--- src/rtl/alarm_annunciator_pkg.sv ---
// Shared level codes, state encoding and one-hot bit positions for the alarm annunciator.
package alarm_annunciator_pkg;

    localparam logic [1:0] LVL_OK   = 2'd0;
    localparam logic [1:0] LVL_REG  = 2'd1;
    localparam logic [1:0] LVL_CRIT = 2'd2;

    localparam int IDX_OK   = 0;
    localparam int IDX_REG  = 1;
    localparam int IDX_CRIT = 2;

    typedef enum logic [2:0] {
        S_OK       = 3'd0,
        S_REG      = 3'd1,
        S_CRIT     = 3'd2,
        S_CRIT_ACK = 3'd3,
        S_CRIT_MEM = 3'd4
    } state_t;

    // Non-critical state that matches a committed level (only used when lvl is not CRIT).
    function automatic state_t settle_state(input logic [1:0] lvl);
        return (lvl == LVL_REG) ? S_REG : S_OK;
    endfunction

endpackage

--- src/rtl/alarm_annunciator_level_filter.sv ---
// Decodes the one-hot alarm level and commits it only after it has been stable for PERSIST cycles.
module alarm_annunciator_level_filter
    import alarm_annunciator_pkg::*;
#(
    parameter int PERSIST = 4
) (
    input  logic       clk,
    input  logic       rst_n,
    input  logic [2:0] alarm_in,
    output logic [1:0] lvl,
    output logic       invalid
);

    localparam int CW = $clog2(PERSIST + 1);

    logic [1:0]    c;
    logic          bad;
    logic [1:0]    cand;
    logic [CW-1:0] cnt;
    logic [CW-1:0] n;

    // Map the one-hot input to a level code; anything not exactly one-hot is treated as critical.
    always_comb begin
        c   = LVL_CRIT;
        bad = 1'b0;
        if (alarm_in == (3'b001 << IDX_OK)) begin
            c = LVL_OK;
        end else if (alarm_in == (3'b001 << IDX_REG)) begin
            c = LVL_REG;
        end else if (alarm_in == (3'b001 << IDX_CRIT)) begin
            c = LVL_CRIT;
        end else begin
            bad = 1'b1;
        end
        n = (c == cand) ? cnt + 1'b1 : CW'(1);
    end

    // Persistence counter: any change of candidate restarts the count at one.
    always_ff @(posedge clk or negedge rst_n) begin
        if (!rst_n) begin
            lvl     <= LVL_OK;
            cand    <= LVL_OK;
            cnt     <= '0;
            invalid <= 1'b0;
        end else begin
            invalid <= bad;
            if (c == lvl) begin
                cnt <= '0;
            end else begin
                cand <= c;
                if (n == CW'(PERSIST)) begin
                    lvl <= c;
                    cnt <= '0;
                end else begin
                    cnt <= n;
                end
            end
        end
    end

endmodule

--- src/rtl/alarm_annunciator.sv ---
// Alarm annunciator: filtered level drives an LED/buzzer FSM with latched, acknowledgeable critical alarms.
module alarm_annunciator
    import alarm_annunciator_pkg::*;
#(
    parameter int PERSIST    = 4,
    parameter int BLINK_HALF = 8
) (
    input  logic       clk,
    input  logic       rst_n,
    input  logic [2:0] alarm_in,
    input  logic       ack,
    output logic       led_ok,
    output logic       led_reg,
    output logic       led_crit,
    output logic       buzzer,
    output logic [1:0] level_out,
    output logic       invalid
);

    localparam int BW = (BLINK_HALF > 1) ? $clog2(BLINK_HALF) : 1;

    logic [1:0]    lvl;
    state_t        state;
    state_t        state_nxt;
    logic [BW-1:0] blink_cnt;
    logic          blink;
    logic          blinking;

    alarm_annunciator_level_filter #(
        .PERSIST (PERSIST)
    ) u_filter (
        .clk      (clk),
        .rst_n    (rst_n),
        .alarm_in (alarm_in),
        .lvl      (lvl),
        .invalid  (invalid)
    );

    assign blinking = (state == S_CRIT) || (state == S_CRIT_MEM);

    // State register.
    always_ff @(posedge clk or negedge rst_n) begin
        if (!rst_n) begin
            state <= S_OK;
        end else begin
            state <= state_nxt;
        end
    end

    // Next-state logic; an unacknowledged critical event is remembered after the level drops.
    always_comb begin
        state_nxt = state;
        unique case (state)
            S_OK: begin
                if (lvl == LVL_REG)       state_nxt = S_REG;
                else if (lvl == LVL_CRIT) state_nxt = S_CRIT;
            end
            S_REG: begin
                if (lvl == LVL_OK)        state_nxt = S_OK;
                else if (lvl == LVL_CRIT) state_nxt = S_CRIT;
            end
            S_CRIT: begin
                if (lvl == LVL_CRIT) begin
                    if (ack) state_nxt = S_CRIT_ACK;
                end else begin
                    state_nxt = ack ? settle_state(lvl) : S_CRIT_MEM;
                end
            end
            S_CRIT_ACK: begin
                if (lvl != LVL_CRIT) state_nxt = settle_state(lvl);
            end
            S_CRIT_MEM: begin
                if (lvl == LVL_CRIT) state_nxt = S_CRIT;
                else if (ack)        state_nxt = settle_state(lvl);
            end
            default: state_nxt = S_OK;
        endcase
    end

    // Blink phase runs only while the alarm is unacknowledged and keeps its phase across CRIT/MEM moves.
    always_ff @(posedge clk or negedge rst_n) begin
        if (!rst_n) begin
            blink_cnt <= '0;
            blink     <= 1'b1;
        end else if (!blinking) begin
            blink_cnt <= '0;
            blink     <= 1'b1;
        end else if (blink_cnt == BW'(BLINK_HALF - 1)) begin
            blink_cnt <= '0;
            blink     <= ~blink;
        end else begin
            blink_cnt <= blink_cnt + 1'b1;
        end
    end

    // Indicator outputs decoded from the current state and blink phase.
    always_comb begin
        led_ok    = (state == S_OK);
        led_reg   = (state == S_REG);
        led_crit  = 1'b0;
        buzzer    = blinking;
        level_out = lvl;
        if (blinking)                 led_crit = blink;
        else if (state == S_CRIT_ACK) led_crit = 1'b1;
    end

endmodule

--- config.mk ---
export PLATFORM = asap7
export DESIGN_NAME = alarm_annunciator
export DESIGN_NICKNAME = d
export VERILOG_FILES = /design/src/rtl/alarm_annunciator_pkg.sv /design/src/rtl/alarm_annunciator_level_filter.sv /design/src/rtl/alarm_annunciator.sv
export SDC_FILE = /design/constraint.sdc
export NUM_CORES = 1
export LEC_CHECK = 0
export BUFFER_PORTS_ARGS = -buffer_cell BUFx2_ASAP7_75t_R
export CAP_MARGIN = 20
export CORE_MARGIN = 1
export CORE_UTILIZATION = 56
export CORNER = BC
export DETAILED_ROUTE_END_ITERATION = 7
export HOLD_SLACK_MARGIN = 10.0
export PLACE_DENSITY = 0.81
export SETUP_SLACK_MARGIN = 10.0
export SYNTH_ARGS = -nofsm -noshare
export SYNTH_HDL_FRONTEND = slang
export SYNTH_SLANG_ARGS = --single-unit
--- constraint.sdc ---
# times in ps, capacitances in fF
create_clock -name clk -period 190 [get_ports clk]
set_input_delay 28.5 -clock clk [delete_from_list [all_inputs] [get_ports clk]]
set_output_delay 28.5 -clock clk [all_outputs]
set_load 5 [all_outputs]
## Word level (Yosys, flattened, before mapping)

Index checks and enable logic that the tools add are counted.
Widths: inputs -> output; s select.

- Bits in registers: 15
- Bits of input ports: 6
- Output and inout port bits: 7
- Word-level logic and storage cells: 59

- Add/sub/neg operators: 2
- Equal/unequal tests: 18
- Muxes and demuxes: 25
- Bitwise gates (word level): 2
- Reductions and logical operators: 5

Operators by type and width:

| cell | count |
|---|---|
| $mux 3 | 14 |
| $pmux 3 s5 | 1 |
| $eq 3x3->1 const B | 4 |
| $eq 3x2->1 const B | 3 |
| $mux 1 | 8 |
| $add 3x1->3 const B | 2 |
| $eq 3x1->1 const B | 2 |
| $eq 2x2->1 | 2 |
| $mux 2 | 2 |
| $ne 2x2->1 const B | 2 |
| $logic_not 3->1 | 1 |
| $ne 3x2->1 const B | 1 |
| $ne 3x3->1 const B | 1 |
| $reduce_and 3->1 | 1 |
| $eq 2x1->1 const B | 1 |
| $eq 2x2->1 const B | 1 |
| $logic_not 2->1 | 1 |
| $ne 2x1->1 const B | 1 |
| $not 1->1 | 2 |
| $reduce_and 2->1 | 1 |
| $logic_or 1x1->1 | 1 |

## Longest topological paths before layout

- Word-level depth: 8
- Mapped depth: 6
- Gate-level depth less buffers: 6

## By module

Synthesis repeated with hierarchy kept, for this count alone.

- Cells, all modules: 92
- Area total of the unflattened synthesis: 13.122 sq um

By module, submodules not included:

| module | times used | cells each | area an instance (sq um) | sequential area each (sq um) |
|---|---|---|---|---|
| alarm_annunciator_level_filter | 1 | 51 | 7.013 | 3.033 |
| alarm_annunciator | 1 | 41 | 6.109 | 2.654 |

## Worst setup path before layout

Ideal clock, no wire load.

- Path kind: register to register
- From: register u_filter.lvl[0]
- To: register u_filter.lvl[1]
- Setup time: 14.7 ps
- Arrival: 170.6 ps
- Data required time: 175.3 ps
- Path slack: 4.8 ps
- Stages on the path, launching flop included: 7
- Buffers on the path: 0
- Clock period less this slack: 185.2 ps
- Path through: DFFASRHQNx1 -> INVx2 -> OR3x1 -> AO21x2 -> OA211x2 -> NAND2x1 -> OA21x2

- Word-level cells in the longest chain between the ends: 3

RTL lines:

| item | RTL line | source |
|---|---|---|
| start, declared | alarm_annunciator_level_filter.sv:10 | `output logic [1:0] lvl,` |
| start signal, assigned | alarm_annunciator_level_filter.sv:41 | `lvl <= LVL_OK;` |
| start signal, assigned | alarm_annunciator_level_filter.sv:52 | `lvl <= c;` |
| $eq 2x2->1 | alarm_annunciator_level_filter.sv:47 | `if (c == lvl) begin` |
| $not 1->1 (no source line) | n/a |  |
| $reduce_and 2->1 (no source line) | n/a |  |

No other way between the ends.
A chain may end at the register's enable or synchronous reset.

## Worst setup path in the final report

- From: register state[2]
- To: output led_crit

- Word-level cells in the longest chain between the ends: 3

RTL lines:

| item | RTL line | source |
|---|---|---|
| start, declared | alarm_annunciator.sv:23 | `state_t state;` |
| start signal, assigned | alarm_annunciator.sv:46 | `state <= state_nxt;` |
| $eq 3x2->1 (tied with other cells) | alarm_annunciator.sv:104 | `else if (state == S_CRIT_ACK) led_crit = 1'b1;` |
| $mux 1 / $logic_or 1x1->1 (equally long branches) | alarm_annunciator.sv:104, alarm_annunciator.sv:39 |  |
| $mux 1 (*) | alarm_annunciator.sv:103 | `if (blinking) led_crit = blink;` |
| end, declared | alarm_annunciator.sv:14 | `output logic led_crit,` |

Every way passes the cells marked *; elsewhere a longest branch is shown, timed or not.

==> run summary <==
status - completed
yosys warns - 1
pwr/cell area - 42500 mW/mm^2
gr busiest metal - M3
WL final - 218 um
Clock Tree Buf Depth - 2
Post-DRT Antenna Nets - 0
Die Ht - 6.71 um
Sink Count - 15
largest net degree at the start of global routing - 16
final instance count without filler cells - 163
first-pass GRT wire length - 363 um
critical path required time - 162 ps
Startpoint Class - register
clock latency on the worst-skew pair - 32 ps
WL M2 - 70 um
fraction of layout cells with a size suffix above 1 - 41.1%
sequential share of the synthesized area - 45.8%
Final Critical Period - 179 ps
GPL Wtd Cong - 0.512
commonest non-fill, non-tap cells in the layout - 16 x BUFx2, 15 x DFFASRHQNx1, 15 x TIEHIx1
drc violations - 0
pre-CTS worst setup slack - 11.6 ps
Final Slew Violations - 0
core footprint - 21.3 um^2
Hold Vio Cnt, Final - 0
Via density - 5.59
Tot Pwr - 0.704 mW
Die Wd - 6.71 um
leakage - 8.89 nW
RSZ-0062 raised after global routing - true
CTS tree - built
Setup-failing EPs final - 0
Max-cap violations - 0
FP Rows - 17
final instance area - 16.6 um^2
H-tree levels - 1
Cells after Synth - 86
maximum vdd drop - 14900 uV
DR iter-0 viols - 39
Final Skew - 2.26 ps
P&R area growth vs syn - 33.3%
Sw Ratio - 39.2%
GR Util M3 - 14.2%
Reg clk slew, reported paths - 21 ps
routed length on M4 - 18 um
Num CTS Buffers - 3
crit path max fanout - 6
Comb power frac - 58.2%
compound-gate portion of the synthesized area - 16.0%
CP Class - reg2out
All-Layer GR Usage - 6.41%
Clock Power Share - 13.7%
GR Util M2 - 12.8%
Seq pwr share - 28.1%
Die ar. - 45.0 um^2
vias in the first global route - 834
Port Buffers - 12
post-synthesis cell type count - 26
total congestion overflow - 0
via count - 911
final worst setup slack - 10.9 ps
Initial DRT Pass Iterations - 2
WL M3 - 122 um
worst slew pin tran - 51.5 ps
TNS Setup - 0 ps
WP data arrival - 151 ps
io pins - 13
GR Layer Usage M4 - 1.85%
commonest non-fill, non-tap cell in the layout - BUFx2
placed instance count - 149
starting density of the core - 58.3%
n_diodes - 0
P_sw - 0.276 mW
kind of end point of the critical path - primary output
Post-DP Area - 15.2 um^2
fin nets - 136
slew margin rel. - 83.9%
clk root buf - BUFx2
total internal power - 0.428 mW
area of the mapped netlist - 12.4 um^2
Seq cells post-synth - 15
DP HPWL - 168 um
simple-gate area share of the yosys netlist - 23.9%
Avg WL per Cell - 1.34 um
Max Clock Freq - 5.58 GHz
min-delay worst type - in2reg
xor/xnor share of the synthesized area - 7.86%
main combinational cell family by area after synthesis - simple AND/OR/NAND/NOR gates
fin crit share - 94.3%
syn_area_per_cell - 0.144 um^2
adder-cell share of the synthesized area - 0%
-- registers in the layout, indices dropped and copies added (netlist names) --
| name | count |
|---|---|
| u_filter.cand | 2 |
| u_filter.cnt | 3 |
| state | 3 |
| u_filter.invalid | 1 |
| blink_cnt | 3 |
| blink | 1 |
| u_filter.lvl | 2 |
-- timing repair --
item                       in CTS  in global routing
hold endpoints to repair       15                  2
pin swaps                       0                  0
cloned                          0                  0
setup endpoints to repair       3                  3
setup buffers                   2                  6
hold buffers                    1                  1
gates resized for setup         0                  1
-- metrics by stage --
step / hold slack [ps] / utilization [%]
after detailed placement: 34.0 / 71.3
after CTS: 11.0 / 74.8
after floorplan: 2.71 / -
after global placement: 34.0 / 71.3
final: 12.5 / 77.7
after global routing: 12.5 / 77.7
-- cell usage after synthesis (all sizes together) --
master | count | area [um^2]
AND2 | 2 | 0.233
NOR3 | 1 | 0.160
XOR2 | 5 | 0.816
DFFASRHQN | 15 | 5.69
BUF | 2 | 0.146
NOR2 | 6 | 0.525
OR2 | 1 | 0.0875
AOI21 | 2 | 0.233
TIEHI | 1 | 0.0437
OA21 | 4 | 0.408
OR3 | 3 | 0.277
INV | 11 | 0.612
AND5 | 1 | 0.117
AO21 | 7 | 0.642
OAI21 | 1 | 0.117
AO32 | 1 | 0.117
NAND2 | 6 | 0.525
XNOR2 | 1 | 0.160
AND3 | 12 | 1.05
OA211 | 4 | 0.467
-- area by class of cell --
| type | instances | area (um^2) |
|---|---|---|
| sequential | 15 | 5.69 |
| tie | 15 | 0.656 |
| multi-input combinational | 57 | 5.93 |
| fill | 125 | 4.75 |
| timing repair buffer | 27 | 2.23 |
| inverter | 11 | 0.612 |
| tap | 34 | 0.991 |
| clock buffer | 4 | 0.452 |
-- layer usage --
metal / share of wire (%) / up-vias
M7: 0 / -
M6: 0 / 0
M5: 3.2 / 0
M4: 8.3 / 10
M3: 56 / 49
M2: 32 / 496
M1: - / 356
-- power groups by stage --
stage / sequential (mW) / combinational [mW] / clock, mW
6_report: 0.198 / 0.409 / 0.0966
3_3_place_gp: 0.208 / 0.349 / 0
4_1_cts: 0.199 / 0.376 / 0.0967
3_5_place_dp: 0.210 / 0.352 / 0
5_1_grt: 0.200 / 0.424 / 0.102
2_1_floorplan: 0.201 / 0.276 / 0
-- path summary, 6_finish.rpt --
path | from | cells past startpoint | end | slack (ps)
max in group asynchronous | rst_n | 3 | blink$_DFFE_PN1P_ | 137
min in group asynchronous | rst_n | 3 | u_filter.invalid$_DFF_PN0_ | 21
hold reg to reg | blink_cnt[2]$_DFF_PN0_ | 2 | blink_cnt[2]$_DFF_PN0_ | 49
setup reg to reg | u_filter.lvl[0]$_DFFE_PN0P_ | 5 | u_filter.lvl[1]$_DFFE_PN0P_ | 14
setup / recovery | state[2]$_DFFE_PN0P_ | 4 | led_crit | 11
hold / removal | ack | 3 | state[2]$_DFFE_PN0P_ | 13
-- worst max-delay path: stages, from the launching register on --
cell and delay (ps):
DFFASRHQNx1 46, BUFx3 19, NOR2x1 9, AO32x1 24
BUFx2 20
-- kinds of logic after synthesis --
logic type,after synthesis
AND/OR/NAND/NOR,32
AO/OA/AOI/OAI,19
flip-flops,15
buffers and inverters,13
XOR/XNOR,6
other,1
(Power assumes the default switching activity.)
